**config.mk**
```make
export PLATFORM = asap7
export DESIGN_NAME = div_share_arbiter
export DESIGN_NICKNAME = d
export VERILOG_FILES = /design/src/rtl/div_share_arbiter.sv
export SDC_FILE = /design/constraint.sdc
export NUM_CORES = 1
export LEC_CHECK = 0
export BUFFER_PORTS_ARGS = -buffer_cell BUFx4_ASAP7_75t_R
export CORE_MARGIN = 1
export CORE_UTILIZATION = 35
export CORNER = TC
export DETAILED_ROUTE_END_ITERATION = 10
export PLACE_DENSITY = 0.7
export SYNTH_ARGS = -nofsm -noshare
export SYNTH_HDL_FRONTEND = slang
export SYNTH_SLANG_ARGS = --single-unit
```
**constraint.sdc**
```tcl
# times in ps, capacitances in fF
create_clock -name clk -period 430 [get_ports clk]
set_clock_uncertainty 20 [all_clocks]
set_input_delay 21.5 -clock clk [delete_from_list [all_inputs] [get_ports clk]]
set_output_delay 21.5 -clock clk [all_outputs]
set_load 5 [all_outputs]
```
**src/rtl/div_share_arbiter.sv**
```systemverilog
// Round-robin front end that shares one DivisorUnit between NUM_REQ requesters.
// rst_n is asynchronous and active-high; the name is kept for compatibility with the existing codebase.
module div_share_arbiter #(
  parameter int PARALLELISM = 32,
  parameter int NUM_REQ     = 2
) (
  input  logic                           clk,
  input  logic                           rst_n,
  input  logic [NUM_REQ-1:0]             req_valid,
  output logic [NUM_REQ-1:0]             req_ready,
  input  logic [NUM_REQ-1:0]             req_usigned,
  input  logic [NUM_REQ*PARALLELISM-1:0] req_dividend,
  input  logic [NUM_REQ*PARALLELISM-1:0] req_divisor,
  output logic [NUM_REQ-1:0]             resp_valid,
  input  logic [NUM_REQ-1:0]             resp_ready,
  output logic [PARALLELISM-1:0]         resp_quotient,
  output logic [PARALLELISM-1:0]         resp_reminder,
  output logic                           div_valid,
  output logic                           div_usigned,
  output logic [PARALLELISM-1:0]         div_dividend,
  output logic [PARALLELISM-1:0]         div_divisor,
  input  logic [PARALLELISM-1:0]         div_quotient,
  input  logic [PARALLELISM-1:0]         div_reminder,
  input  logic                           div_res_ready,
  output logic                           busy
);

  localparam int PTR_W = $clog2(NUM_REQ);
  localparam int CW    = PTR_W + 1;

  typedef enum logic [1:0] {
    IDLE  = 2'd0,
    ISSUE = 2'd1,
    WAIT  = 2'd2,
    RESP  = 2'd3
  } state_t;

  state_t                   state_r;
  logic [PTR_W-1:0]         rr_ptr_r;
  logic [PTR_W-1:0]         owner_r;
  logic                     res_ready_q;
  logic                     usigned_r;
  logic [PARALLELISM-1:0]   dividend_r;
  logic [PARALLELISM-1:0]   divisor_r;
  logic [PARALLELISM-1:0]   quot_r;
  logic [PARALLELISM-1:0]   rem_r;
  logic                     div_valid_r;
  logic                     busy_r;
  logic [NUM_REQ-1:0]       resp_valid_r;

  logic [PTR_W-1:0]         grant_idx_s;
  logic                     grant_found_s;
  logic                     grant_ok_s;
  logic                     completion_s;
  logic [NUM_REQ-1:0]       req_ready_s;
  logic [PTR_W-1:0]         rr_next_s;
  logic                     sel_usigned_s;
  logic [PARALLELISM-1:0]   sel_dividend_s;
  logic [PARALLELISM-1:0]   sel_divisor_s;
  logic [PARALLELISM-1:0]   dividend_a [NUM_REQ];
  logic [PARALLELISM-1:0]   divisor_a  [NUM_REQ];

  function automatic logic [NUM_REQ-1:0] onehot(input logic [PTR_W-1:0] idx);
    logic [NUM_REQ-1:0] v;
    v      = '0;
    v[idx] = 1'b1;
    return v;
  endfunction

  for (genvar g = 0; g < NUM_REQ; g++) begin : g_unpack
    assign dividend_a[g] = req_dividend[g*PARALLELISM +: PARALLELISM];
    assign divisor_a[g]  = req_divisor[g*PARALLELISM +: PARALLELISM];
  end

  // Round-robin search from rr_ptr_r upward with wrap; first valid requester wins.
  always_comb begin
    grant_found_s = 1'b0;
    grant_idx_s   = '0;
    for (int k = 0; k < NUM_REQ; k++) begin
      logic [CW-1:0] cand_v;
      cand_v = {1'b0, rr_ptr_r} + CW'(k);
      if (cand_v >= CW'(NUM_REQ)) begin
        cand_v = cand_v - CW'(NUM_REQ);
      end else begin
        cand_v = cand_v;
      end
      if (!grant_found_s && req_valid[cand_v[PTR_W-1:0]]) begin
        grant_found_s = 1'b1;
        grant_idx_s   = cand_v[PTR_W-1:0];
      end else begin
        grant_found_s = grant_found_s;
      end
    end
  end

  // Grants are withheld while the divider still shows a stale res_ready level.
  always_comb begin
    grant_ok_s     = (state_r == IDLE) && !div_res_ready && grant_found_s;
    req_ready_s    = '0;
    sel_usigned_s  = req_usigned[grant_idx_s];
    sel_dividend_s = dividend_a[grant_idx_s];
    sel_divisor_s  = divisor_a[grant_idx_s];
    completion_s   = div_res_ready & ~res_ready_q;
    if (grant_ok_s) begin
      req_ready_s[grant_idx_s] = 1'b1;
    end else begin
      req_ready_s = '0;
    end
    if (owner_r == PTR_W'(NUM_REQ - 1)) begin
      rr_next_s = '0;
    end else begin
      rr_next_s = owner_r + PTR_W'(1);
    end
  end

  // Controller FSM; all handshake outputs except req_ready are registered here.
  always_ff @(posedge clk or posedge rst_n) begin
    if (rst_n) begin
      state_r      <= IDLE;
      rr_ptr_r     <= '0;
      owner_r      <= '0;
      res_ready_q  <= 1'b0;
      usigned_r    <= 1'b0;
      dividend_r   <= '0;
      divisor_r    <= '0;
      quot_r       <= '0;
      rem_r        <= '0;
      div_valid_r  <= 1'b0;
      busy_r       <= 1'b0;
      resp_valid_r <= '0;
    end else begin
      res_ready_q <= div_res_ready;
      case (state_r)
        IDLE: begin
          if (grant_ok_s) begin
            usigned_r  <= sel_usigned_s;
            dividend_r <= sel_dividend_s;
            divisor_r  <= sel_divisor_s;
            owner_r    <= grant_idx_s;
            busy_r     <= 1'b1;
            if (sel_divisor_s != {PARALLELISM{1'b0}}) begin
              state_r     <= ISSUE;
              div_valid_r <= 1'b1;
            end else begin
              // Divide-by-zero answered locally: all-ones quotient, dividend as remainder.
              state_r      <= RESP;
              quot_r       <= {PARALLELISM{1'b1}};
              rem_r        <= sel_dividend_s;
              resp_valid_r <= onehot(grant_idx_s);
            end
          end else begin
            state_r <= IDLE;
          end
        end
        ISSUE: begin
          div_valid_r <= 1'b0;
          state_r     <= WAIT;
        end
        WAIT: begin
          if (completion_s) begin
            quot_r       <= div_quotient;
            rem_r        <= div_reminder;
            resp_valid_r <= onehot(owner_r);
            state_r      <= RESP;
          end else begin
            state_r <= WAIT;
          end
        end
        RESP: begin
          if (resp_ready[owner_r]) begin
            resp_valid_r <= '0;
            busy_r       <= 1'b0;
            rr_ptr_r     <= rr_next_s;
            state_r      <= IDLE;
          end else begin
            state_r <= RESP;
          end
        end
        default: begin
          state_r      <= IDLE;
          div_valid_r  <= 1'b0;
          busy_r       <= 1'b0;
          resp_valid_r <= '0;
        end
      endcase
    end
  end

  assign req_ready     = req_ready_s;
  assign resp_valid    = resp_valid_r;
  assign resp_quotient = quot_r;
  assign resp_reminder = rem_r;
  assign div_valid     = div_valid_r;
  assign div_usigned   = usigned_r;
  assign div_dividend  = dividend_r;
  assign div_divisor   = divisor_r;
  assign busy          = busy_r;

endmodule

```
# [Yosys cells after proc, flatten, opt, wreduce, memory -nomap -nowiden]
# Index checks and enable logic that the tools add are counted.
[word_totals] register_bits=138 out_inout_bits=135 word_cells=105 input_bits=201
[classes] magnitude_cmp=9 mux=50 add_sub_neg=4 bitwise_logic=3 eq_ne=8 n_reduce_logical=19
[op_table] op="$mux W32" count=12
[op_table] op="$pmux W32 S2" count=2
[op_table] op="$reduce_bool A32 Y1" count=1
[op_table] op="$mux W1" count=22
[op_table] op="$mux W2" count=8
[op_table] op="$lt A1 B2 Y1 const B" count=4
[op_table] op="$ne A2 B2 Y1 const B" count=4
[op_table] op="$pmux W2 S4" count=1
[op_table] op="$pmux W2 S3" count=1
[op_table] op="$reduce_and A3 Y1" count=2
[op_table] op="$reduce_bool A2 Y1" count=3
[op_table] op="$logic_and A1 B1 Y1" count=5
[op_table] op="$reduce_and A5 Y1" count=1
[op_table] op="$eq A2 B2 Y1 const B" count=2
[op_table] op="$ge A2 B2 Y1 const B" count=2
[op_table] op="$pmux W1 S2" count=2
[op_table] op="$reduce_and A2 Y1" count=2
[op_table] op="$reduce_and A4 Y1" count=1
[op_table] op="$reduce_bool A3 Y1" count=1
[op_table] op="$add A1 B1 Y2 const B" count=1
[op_table] op="$demux W1 S1" count=2
[op_table] op="$eq A2 B1 Y1 const B" count=1
[op_table] op="$ge A1 B1 Y1 const B" count=2
[op_table] op="$ge A1 B2 Y1 const B" count=1
[op_table] op="8 further kinds" count=10

# [Logic depth before layout (Yosys ltp)]
# Gate-level depths: netlist (run 1).
[depth] depth_word=16 mapped_depth=8 mapped_depth_nobuf=5

# [Worst setup path before layout (run 1)]
# OpenSTA, ideal clock, no wires.
[synth_timing] kind="register -> register" startpoint="register rr_ptr_r" endpoint="register rem_r[0] (netlist: resp_reminder[0])" slack_ps=113.4 path_buffers=2 path_stages_with_launch=8 required_ps=390.3 arrival_ps=276.9 period_less_slack_ps=316.6 setup_ps=19.7 cell_sequence="DFFASRHQNx1 AND2x2 OR4x1 AO22x2 BUFx12f NOR2x2 BUFx2 OA211x2"
[synth_via] elab_chain_cells=15 word_cells_on_any_way=32 classes_between="3 x add/sub; 2 x order compare; 2 x eq/ne; 19 x mux; 1 x bitwise; 5 x reduce/logical"
[synth_lines] element="start: declaration" line="39" text="logic [PTR_W-1:0] rr_ptr_r;"
[synth_lines] element="start signal: assignment" line="173" text="rr_ptr_r <= rr_next_s;"
[synth_lines] element="$ge A1 B2 Y1 or $sub A1 B1 Y1 (tied branches)" line="82, 83"
[synth_lines] element="$mux W1" line="82" text="if (cand_v >= CW'(NUM_REQ)) begin"
[synth_lines] element="$mux W1 (implied by the code) (2 in series)" line="87" text="if (!grant_found_s && req_valid[cand_v[PTR_W-1:0]]) begin"
[synth_lines] element="$mux W1" line="87"
[synth_lines] element="$logic_not A1 Y1" line="87"
[synth_lines] element="$logic_and A1 B1 Y1" line="87"
[synth_lines] element="$mux W1" line="87"
[synth_lines] element="$not A1 Y2 (implied by the code)" line="101, 102"
[synth_lines] element="$mux W32, on equally long branches (3 in series)" line="102, 101"
[synth_lines] element="$reduce_bool A32 Y1 or $mux W32 (tied branches)" line="141" text="if (sel_divisor_s != {PARALLELISM{1'b0}}) begin"
[synth_lines] element="$ne A2 B2 Y1 (no source line) or $mux W32 (tied branches)"
[synth_lines] element="$reduce_and A4 Y1 (no source line) or $pmux W32 S2 (tied branches)"
[synth_lines] element="end signal: assignment" line="148" text="rem_r <= sel_dividend_s;"
[synth_lines] element="end signal: assignment" line="162" text="rem_r <= div_reminder;"
[synth_lines] element="end: declaration" line="46" text="logic [PARALLELISM-1:0] rem_r;"
# Several ways; a longest one is shown, not always the timed one. The select of a mux whose other input is x is not followed.
# A chain may end at the register's enable or synchronous reset.

# [Final worst setup path (run 1)]
[layout_timing] startpoint="register rr_ptr_r" endpoint="register quot_r[15] (netlist: resp_quotient[15])"
[layout_via] elab_chain_cells=15 word_cells_on_any_way=26 classes_between="3 x add/sub; 2 x order compare; 2 x eq/ne; 13 x mux; 1 x bitwise; 5 x reduce/logical"
[layout_lines] element="$ge A1 B2 Y1 or $sub A1 B1 Y1 (tied branches)" line="82, 83"
[layout_lines] element="$mux W1" line="82"
[layout_lines] element="$mux W1 (implied by the code) (2 in series)" line="87"
[layout_lines] element="$mux W1" line="87"
[layout_lines] element="$logic_not A1 Y1" line="87"
[layout_lines] element="$logic_and A1 B1 Y1" line="87"
[layout_lines] element="$mux W1" line="87"
[layout_lines] element="$not A1 Y2 (implied by the code)" line="102" text="sel_divisor_s = divisor_a[grant_idx_s];"
[layout_lines] element="$mux W32 (implied by the code) (3 in series)" line="102"
[layout_lines] element="$reduce_bool A32 Y1" line="141"
[layout_lines] element="$ne A2 B2 Y1 (no source line)"
[layout_lines] element="$reduce_and A4 Y1 (no source line) (*)"
[layout_lines] element="end signal: assignment" line="147" text="quot_r <= {PARALLELISM{1'b1}};"
[layout_lines] element="end signal: assignment" line="161" text="quot_r <= div_quotient;"
[layout_lines] element="end: declaration" line="45" text="logic [PARALLELISM-1:0] quot_r;"
# Mark *: on every way between the ends. The rest lies on a longest branch, timed or not. The select of a mux whose other input is x is not followed.

==> key figures, run 1 <==
Clocking
  – # clock sinks: around 140
  – Worst-Skew Late Latency: ~84 ps
  – Num CTS Buffers: 17
  – H-tree depth: 4
  – CTS clk-pin slew, worst paths: 17 ps
  – TritonCTS clock tree: built
  – CTS root buffer: BUFx4
  – Clock Path Buffers: 2
  – Postcts setup bufs: 0

Cells and area
  – Share of cells above drive strength 1: between 50 and 60%
  – Fin cells: 1932
  – Fin nets: between 1500 and 2000
  – Fill count: ~1600
  – Area growth, synth to finish: 65.5%
  – Diode count: 0

Placement
  – Routability cong.: between 0.5 and 0.6
  – Placed cells: around 1400
  – PortBufs: about 340
  – HPWL Detailed: roughly 2600 µm

Timing
  – Relative slew slack: roughly 18%
  – Tcrit/Tclk final: between 90 and 100%
  – # setup viols final: 0
  – TNS Setup: 0 ps
  – Final hold vios: 0
  – Unrepaired setup endpoints after global routing: false
  – Tmin final: a little over 400 ps
  – Fin. max-slew vios: 0
  – Actual slew at the worst max-slew pin: about 260 ps
  – Fmax achieved: around 2.4 GHz

Critical path
  – Crit path max-delay family: compound AO/OA/AOI/OAI gates
  – Max incr delay on CP: approximately 76 ps
  – Buf/Inv on CP: 1
  – Crit Path Class: reg -> reg
  – CP required: 486 ps
  – CP Cell Sequence: NAND2x1 > AO211x2 > AO22x2 > NOR3x2 > OA22x2 > BUFx2
  – Crit end category: flop
  – Crit-path slowest cell: DFFASRHQNx1
  – WP data arrival: roughly 470 ps
  – Setup crit start kind: flop
  – Crit-path max FO: 33

Drt
  – Routed via count: 12349
  – DR DRC count: 0
  – Post-route ant nets: 0
  – Wire per inst: around 2.1 µm
  – Iter 0 DRT Violations: just under 300
  – Vias per cell: 6.39
  – Wirelength, routed: slightly above 4000 µm
  – Router iterations before antenna repair: 3

Die
  – Area of the core: ~340 µm²
  – Die width: between 20 and 25 µm
  – I/O pin total: 336
  – Die area: 426 µm²
  – Die Y: 20.6 µm
  – Site Rows: around 70
  – Initial Util: between 30% and 40%

Pwr
  – Flop pwr share: 27.7%
  – Pleak: about 170 nW
  – Worst vdd ir: roughly 3.5 mV
  – Comb power frac: around 57%
  – Net Sw Frac: 38.0%
  – Sw Pwr: about 0.00095 W
  – Power per cell area: 12400 mW/mm²
  – P_int: roughly 0.0016 W
  – Clk network pwr share: roughly 15%

Global routing
  – M4 GRT Util: under 10%
  – GRT Overall Usage: about a tenth
  – Vias in the first global route: 11064
  – M3 Use GR: between 20 and 25%
  – GR Overflow Total: 0
  – Largest net degree at the start of global routing: 82
  – First-pass GRT wire length: ~5800 µm
  – GRT M2 Usage: a little under a quarter
  – GRT Max-Usage Layer: M2

Synth
  – Top post-synthesis cells by count: INVx1 (170), DFFASRHQNx1 (138), NAND2x1 (100)
  – Synth top area share: 43.0%
  – Register area share after synthesis: between 40% and 50%
  – #FFs+latches synth: 138
  – Async S/R FF share, synth: between 90% and 100%
  – Main synth FF type: DFFASRHQNx1
  – Synth top area cells: DFFASRHQNx1 (43%), OA21x2 (8.3%), NAND2x1 (7.2%)
  – Cell Area, Synth: approximately 120 µm²
  – Yosys cell types: 29
  – YS warnings: 1
  – Yosys top cell by area: DFFASRHQNx1
  – Post-synthesis area per instance: 0.140 µm²
  – Count leader, synth: INVx1
  – Mapped Cells: 870

Outcome
  – Outcome: finished clean

Min path
  – Worst min path class: in -> reg

Flow run
  – Total of max-cap violations: 0
## state kept, by name, indices dropped and copies added, names as in the netlist, 2 cells and up
name	flops
div_dividend	32
div_divisor	32
resp_quotient	32
resp_reminder	32
resp_valid	2
state_r	2
## power groups by stage
| stage | Sequential (W) | Combinational (W) | Clock, W |
|---|---|---|---|
| after CTS | 0.000691 | 0.00137 | 0.000386 |
| after floorplan | 0.000687 | 0.000815 | 0 |
| after detailed placement | 0.000697 | 0.00120 | 0 |
| after global routing | 0.000702 | 0.00148 | 0.000400 |
| final | 0.000693 | 0.00143 | 0.000383 |
| after global placement | 0.000696 | 0.00119 | 0 |
## worst register-to-register path, stage delays in order, from the launching register on
cell	delay, ps
DFFASRHQNx1	76
NAND2x1	73
AO211x2	49
AO22x2	47
NOR3x2	65
OA22x2	55
BUFx2	21
## routing by layer
| metal | vias to the layer above | routed length [µm] |
|---|---|---|
| M7 | - | 0 |
| M2 | 6581 | 1330 |
| M1 | 4613 | - |
| M4 | 194 | 545 |
| M6 | 0 | 0 |
| M3 | 961 | 1980 |
| M5 | 0 | 183 |
## path summary, 6_finish.rpt
path / startpoint / end / slack, ps / cells after the start
worst max register to register: rr_ptr_r$_DFFE_PP0P_ / resp_quotient[15]$_DFFE_PP0P_ / 15 / 6
worst min-delay path: req_usigned[1] / div_usigned$_DFFE_PP0P_ / 6 / 5
worst max-delay path: rr_ptr_r$_DFFE_PP0P_ / resp_quotient[15]$_DFFE_PP0P_ / 15 / 6
min in group asynchronous: rst_n / resp_quotient[15]$_DFFE_PP0P_ / 10 / 6
max in group asynchronous: rst_n / div_divisor[13]$_DFFE_PP0P_ / 265 / 6
worst min register to register: busy$_DFFE_PP0P_ / busy$_DFFE_PP0P_ / 53 / 2
## kinds of logic after synthesis
kind of cell | after synthesis | synth area share, %
flops | 138 | 43.0
simple gates | 209 | 15.6
other cells | 1 | 0.0360
buf+inv | 238 | 11.2
compound gates | 284 | 30.1
## repair_timing
item                                   4_1_cts  5_1_grt
endpoints found under the hold margin      190       85
resized for setup                            0        1
hold buffers                               297      171
setup endpoints to repair                    0        1
## metrics by stage
stage | util (%) | cell area (µm²) | worst slack, ps | hold slack [ps] | total power [W]
floorplan | - | 128 | 15.7 | -8.88 | 0.00150
global placement | 47.5 | 162 | 38.0 | 17.3 | 0.00189
detailed placement | 47.5 | 162 | 32.3 | 17.6 | 0.00189
CTS | 55.3 | 189 | 22.8 | -36.5 | 0.00244
global route | 59.0 | 201 | 4.71 | 0.517 | 0.00258
finish | 59.0 | 201 | 14.9 | 6.19 | 0.00250
## cell usage in the layout, fill, tap and decap left out, types with 36 or more instances in the layout
| master | Yosys | final |
|---|---|---|
| OR3x1 | 37 | 37 |
| AO211x2 | 36 | 36 |
| TIEHIx1 | 1 | 138 |
| AO21x1 | 42 | 41 |
| DFFASRHQNx1 | 138 | 138 |
| BUFx4 | 0 | 336 |
| INVx1 | 170 | 169 |
| NAND2x1 | 100 | 100 |
| BUFx2 | 53 | 469 |
| OA21x2 | 99 | 99 |
## cell type report
cell class	instances	area, µm²	share of cell area (%)
Inverter	170	7.48	3.72
Tie cell	138	6.04	3.00
Clock buffer	24	4.52	2.25
Multi-Input combinational cell	493	55.7	27.7
Clock inverter	8	0.700	0.348
Tap cell	136	3.97	1.97
Sequential cell	138	52.3	26.0
Timing Repair Buffer	825	70.6	35.1
No activity file was read; power rests on OpenSTA's default activity.
==> inputs of run 2 (changes only) <==
==> constraint.sdc (replaced) <==
# times in ps, capacitances in fF
create_clock -name clk -period 430 [get_ports clk]
set_clock_uncertainty 20 [all_clocks]
set_input_delay 43 -clock clk [delete_from_list [all_inputs] [get_ports clk]]
set_output_delay 43 -clock clk [all_outputs]
set_load 5 [all_outputs]
==> run 2 against run 1 <==
  * Sequential share of layout area rose by 1.8 points
  * Clock power about the same
  * First-iteration DRC count down 11%
  * Core utilization down 3.8 points
  * Worst hold slack lost 0.86 ps
  * Clock-buffer cell count is 3 higher
  * Via count shrank 7.2%
  * Cell area shrank 6.5%
  * Critical path type is now reg -> out
==> key figures, run 2 (synthesis gave the netlist of run 1 again) <==
Pwr
  – Power per cell area: 12400 mW/mm² (-0.22%)
  – Worst vdd ir: 4.11 mV (+19%)
  – Pleak: 154 nW (-7.4%)

Placement
  – HPWL Detailed: 2610 µm (-0.14%)
  – Post-Place Setup Slack: 61.8 ps (+29.5 ps)
  – Routability cong.: 0.574 (-1.2%)
  – PortBufs: 335 (unchanged)

Global routing
  – GR Overflow Total: 0 (unchanged)
  – GRT Overall Usage: 10.6% (about the same)
  – Largest net degree at the start of global routing: 60 (-27%)
  – Vias in the first global route: 10845 (-2.0%)
  – First-pass GRT wire length: 5740 µm (-0.38%)

Die
  – Site Rows: 68 (unchanged)
  – Initial Util: 35.7% (unchanged)
  – Area of the core: 341 µm² (unchanged)
  – Die width: 20.6 µm (unchanged)
  – Die Y: 20.6 µm (unchanged)
  – Die area: 426 µm² (unchanged)
  – I/O pin total: 336 (unchanged)

Timing
  – Worst setup margin: 25.4 ps (+10.5 ps)
  – Tmin final: 405 ps (-10.5 ps)
  – # setup viols final: 0 (unchanged)
  – Actual slew at the worst max-slew pin: 215 ps (-47.9 ps)
  – Tcrit/Tclk final: 94.1% (-2.4 points)
  – TNS Setup: 0 ps (unchanged)
  – Relative slew slack: 32.7% (+15 points)
  – Fin. max-slew vios: 0 (unchanged)
  – Final hold vios: 0 (unchanged)
  – Fmax achieved: 2.47 GHz (+2.6%)
  – Unrepaired setup endpoints after global routing: false

Critical path
  – CP Cell Sequence: NAND2x1 > OR3x1 > BUFx8 > NOR2x2 > BUFx4
  – Crit Path Class: reg -> out
  – CP required: 367 ps (-119 ps)
  – WP data arrival: 342 ps (-129 ps)
  – Max incr delay on CP: 78 ps (about the same)
  – Crit-path slowest cell: DFFASRHQNx1
  – Setup crit start kind: flop
  – Crit-path max FO: 53 (+61%)
  – Crit end category: output port

Min path
  – Worst min path class: in -> reg

Drt
  – WL M4: 486 µm (-11%)
  – Post-route ant nets: 0 (unchanged)
  – DR WL M3: 1800 µm (-9.2%)
  – Iter 0 DRT Violations: 262 (-11%)
  – DR DRC count: 0 (unchanged)
  – Router iterations before antenna repair: 4 (+1)
  – Wirelength, routed: 3830 µm (-4.9%)
  – Routed via count: 11463 (-7.2%)
  – Vias per cell: 6.56 (+2.6%)
  – DRT M2 WL: 1370 µm (+2.9%)
  – Wire per inst: 2.19 µm (+5.1%)

Outcome
  – Outcome: finished clean

Clocking
  – Postcts setup bufs: 0 (unchanged)
  – Num CTS Buffers: 17 (unchanged)
  – TritonCTS clock tree: built
  – H-tree depth: 4 (unchanged)
  – Worst-Skew Late Latency: 84 ps (about the same)
  – # clock sinks: 138 (unchanged)
  – CTS root buffer: BUFx4
  – CTS clk-pin slew, worst paths: 15 ps (-2 ps)
  – Clock Path Buffers: 2 (unchanged)

Cells and area
  – Share of cells above drive strength 1: 55.1% (-4.6 points)
  – Commonest non-fill, non-tap cells in the layout: BUFx4 (336), BUFx2 (287), INVx1 (169), DFFASRHQNx1 (138), TIEHIx1 (138)
  – Fin nets: 1801 (-9.2%)
  – Fill count: 1601 (-0.93%)
  – Area growth, synth to finish: 54.7%
  – Most common cell after layout, fill and taps aside: BUFx4
  – Diode count: 0 (unchanged)

Flow run
  – Total of max-cap violations: 0 (unchanged)
==> run 2: changes by cell type in the layout (fill, tap and decap cells not counted), sizes merged <==
cell	change
INV	-4
BUF	-180
==> run 2: repair_timing <==
action,4_1_cts,5_1_grt
resized for setup,0,2
setup endpoints to repair,0,1
endpoints found under the hold margin,189,41
hold buffers,248,36
==> run 2: power by group <==
| group | leakage [nW] | internal, W | switching (W) |
|---|---|---|---|
| Clock | 7.47 | 0.000233 | 0.000152 |
| Combinational | 122 | 0.000617 | 0.000644 |
| Sequential | 24.5 | 0.000589 | 0.000102 |
| Total | 154 | 0.00144 | 0.000898 |
==> run 2: layout make-up <==
type | count | area [µm²] | share of cell area, %
tie | 138 | 6.04 | 3.21
clock inverter | 4 | 0.321 | 0.170
tap | 136 | 3.97 | 2.11
inverter | 170 | 7.48 | 3.97
clock buffer | 27 | 4.90 | 2.60
timing repair buffer | 642 | 57.5 | 30.5
multi-input combinational | 493 | 55.7 | 29.6
sequential | 138 | 52.3 | 27.8
==> run 2: final timing paths <==
| kind | startpoint | endpoint | slack [ps] | depth (start not counted) |
|---|---|---|---|---|
| min in group asynchronous | rst_n | resp_quotient[3]$_DFFE_PP0P_ | 13 | 5 |
| worst max-delay path | state_r[0]$_DFF_PP0_ | req_ready[1] | 25 | 5 |
| max in group asynchronous | rst_n | resp_quotient[10]$_DFFE_PP0P_ | 211 | 6 |
| worst min register to register | div_valid$_DFFE_PP0P_ | div_valid$_DFFE_PP0P_ | 50 | 2 |
| worst max register to register | rr_ptr_r$_DFFE_PP0P_ | resp_quotient[29]$_DFFE_PP0P_ | 43 | 7 |
| worst min-delay path | resp_ready[0] | rr_ptr_r$_DFFE_PP0P_ | 5 | 4 |
==> run 2: critical path: cells and delay by family, from the launching register on <==
family	cells	cell delay [ps]
flip-flops	1	78
AND/OR/NAND/NOR	3	87
buffers and inverters	2	87
==> run 2: stage by stage <==
stage	utilization [%]	area, µm²	std cells	total power, W	hold slack [ps]
floorplan	-	128	1007	0.00150	12.6
global route	55.2	188	1748	0.00241	-0.0255
detailed placement	47.5	162	1433	0.00189	39.2
finish	55.2	188	1748	0.00234	5.34
CTS	54.4	185	1712	0.00233	0.111
global placement	47.5	162	1433	0.00189	39.0
==> run 2: routing by layer <==
metal	global-route usage [%]	vias up	part of all wire, %
M3	20.4	856	47
M4	5.07	186	13
M6	0.190	4	0.26
M7	0.170	-	0.23
M1	-	4245	-
M2	23.0	6164	36
M5	3.29	8	4.3
==> inputs of run 3 (changes only) <==
--- a/config.mk
+++ b/config.mk
@@ -11,6 +11,7 @@
 export CORNER = TC
 export DETAILED_ROUTE_END_ITERATION = 10
 export PLACE_DENSITY = 0.7
+export REMOVE_ABC_BUFFERS = 1
 export SYNTH_ARGS = -nofsm -noshare
 export SYNTH_HDL_FRONTEND = slang
 export SYNTH_SLANG_ARGS = --single-unit
==> run 3 against run 2 <==
  * Sequential power barely moved
  * Die area did not move
  * Clock power fell by 4%
  * Non-clock buffer count fell by 5
  * Worst setup slack improved by 4.4 ps
  * Largest cell class unchanged
==> key figures, run 3 (synthesis gave the netlist of run 1 again) <==
Critical path
  – Crit-path slowest cell: DFFASRHQNx1
  – CP Cell Sequence: NAND2x1 > BUFx6f > AO211x2 > AO22x2 > NOR3x2 > BUFx3 > OA22x2 > BUFx2
  – CP required: 485 ps (+118 ps)
  – Buf/Inv on CP: 3 (+1)
  – Crit-path max FO: 37 (-30%)
  – Max incr delay on CP: 76 ps (about the same)
  – Crit end category: flop
  – Crit Path Class: reg -> reg
  – WP data arrival: 455 ps (+114 ps)
  – Crit path max-delay family: compound AO/OA/AOI/OAI gates
  – Setup crit start kind: flop

Drt
  – Routed via count: 11369 (-0.82%)
  – Iter 0 DRT Violations: 162 (-38%)
  – Post-route ant nets: 0 (unchanged)
  – Wire per inst: 2.15 µm (-2.0%)
  – Wirelength, routed: 3750 µm (-2.3%)
  – Vias per cell: 6.52 (-0.54%)
  – Router iterations before antenna repair: 4 (unchanged)
  – DR DRC count: 0 (unchanged)

Timing
  – Fin. max-slew vios: 0 (unchanged)
  – Unrepaired setup endpoints after global routing: false
  – Worst setup margin: 29.8 ps (+4.37 ps)
  – Fmax achieved: 2.50 GHz (+1.1%)
  – Tmin final: 400 ps (-4.37 ps)
  – # setup viols final: 0 (unchanged)
  – TNS Setup: 0 ps (unchanged)
  – Final hold vios: 0 (unchanged)
  – Actual slew at the worst max-slew pin: 167 ps (-48.2 ps)
  – Tcrit/Tclk final: 93.1% (-1.0 points)
  – Relative slew slack: 47.8% (+15 points)

Cells and area
  – Area growth, synth to finish: 54.4%
  – Commonest non-fill, non-tap cells in the layout: BUFx4 (336), BUFx2 (275), INVx1 (169), DFFASRHQNx1 (138), TIEHIx1 (138)
  – Share of cells above drive strength 1: 54.9% (-0.14 points)
  – Seq. cell area: 52.3 µm² (unchanged)
  – Final core utilization: 55.1% (-0.098 points)
  – Most common cell after layout, fill and taps aside: BUFx4
  – Area of the multi-input gates: 55.7 µm² (unchanged)
  – Fin cells: 1743 (-0.29%)
  – Fill count: 1703 (+6.4%)
  – Diode count: 0 (unchanged)
  – Fin nets: 1796 (-0.28%)

Global routing
  – First-pass GRT wire length: 5730 µm (-0.12%)
  – GR Overflow Total: 0 (unchanged)
  – GRT Overall Usage: 10.5% (-0.046 points)
  – Largest net degree at the start of global routing: 72 (+20%)
  – Vias in the first global route: 10968 (+1.1%)

Flow run
  – Total of max-cap violations: 0 (unchanged)

Clocking
  – CTS root buffer: BUFx4
  – TritonCTS clock tree: built
  – Num CTS Buffers: 17 (unchanged)
  – H-tree depth: 4 (unchanged)
  – CTS clk-pin slew, worst paths: 16 ps (about the same)
  – Worst-Skew Late Latency: 84 ps (about the same)
  – # clock sinks: 138 (unchanged)
  – Clock Path Buffers: 2 (unchanged)

Pwr
  – Power per cell area: 12600 mW/mm² (+1.5%)
  – Worst vdd ir: 4.34 mV (+5.5%)
  – Pleak: 154 nW (+0.42%)

Placement
  – Placed cells: 1440 (+0.49%)
  – Post-Place Setup Slack: 48.4 ps (-13.4 ps)
  – Routability cong.: 0.576 (+0.42%)
  – PortBufs: 335 (unchanged)
  – HPWL Detailed: 2660 µm (+1.9%)

Die
  – I/O pin total: 336 (unchanged)
  – Die Y: 20.6 µm (unchanged)
  – Area of the core: 341 µm² (unchanged)
  – Die area: 426 µm² (unchanged)
  – Site Rows: 68 (unchanged)
  – Die width: 20.6 µm (unchanged)
  – Initial Util: 35.7% (unchanged)

Outcome
  – Outcome: finished clean

Min path
  – Worst min path class: in -> reg
## run 3: layer usage
metal | track usage (%) | vias to the layer above | wire length [µm] | share of wire, %
M7 | 0 | - | 0 | 0
M6 | 0 | 0 | 0 | 0
M5 | 4.35 | 0 | 242 | 6.5
M4 | 3.42 | 226 | 378 | 10
M3 | 21.2 | 828 | 1800 | 48
M2 | 22.6 | 6080 | 1320 | 35
M1 | - | 4235 | - | -
## run 3: power breakdown
group          internal (W)  switching (W)
registers          0.000589       0.000102
logic              0.000655       0.000654
clock network      0.000215       0.000153
total               0.00146       0.000909
## run 3: worst paths after layout
path / startpoint / end / slack [ps] / cells past startpoint
worst max-delay path: rr_ptr_r$_DFFE_PP0P_ / resp_quotient[22]$_DFFE_PP0P_ / 30 / 8
worst min-delay path: req_divisor[50] / div_divisor[18]$_DFFE_PP0P_ / 5 / 4
worst max register to register: rr_ptr_r$_DFFE_PP0P_ / resp_quotient[22]$_DFFE_PP0P_ / 30 / 8
worst min register to register: div_valid$_DFFE_PP0P_ / div_valid$_DFFE_PP0P_ / 49 / 2
max in group asynchronous: rst_n / res_ready_q$_DFF_PP0_ / 228 / 6
min in group asynchronous: rst_n / div_divisor[10]$_DFFE_PP0P_ / 15 / 5
## run 3: through the flow
step	power [W]	cell area, µm²	hold slack [ps]
after floorplan	0.00150	121	12.6
after CTS	0.00237	187	0.0513
final	0.00237	188	5.18
after detailed placement	0.00190	163	39.0
after global placement	0.00189	163	38.8
after global routing	0.00244	188	0.152
## run 3: repair_timing
action | CTS | global route
endpoints found under the setup margin | 1 | 1
gates resized for setup | 2 | 1
hold endpoints to repair | 182 | 6
setup buffers | 0 | 2
hold buffers | 267 | 3
## run 3: area by class of cell
class	instances	area share, %
Clock buffer	26	2.41
Inverter	170	3.98
Tap cell	136	2.11
Sequential cell	138	27.9
Clock inverter	5	0.210
Multi-Input combinational cell	493	29.7
Timing Repair Buffer	637	30.6
Tie cell	138	3.21
## run 3: tightest hold or removal path, cell delays in order
cell	delay (ps)
BUFx4	23
AND3x1	17
AO21x1	17
OA21x2	22
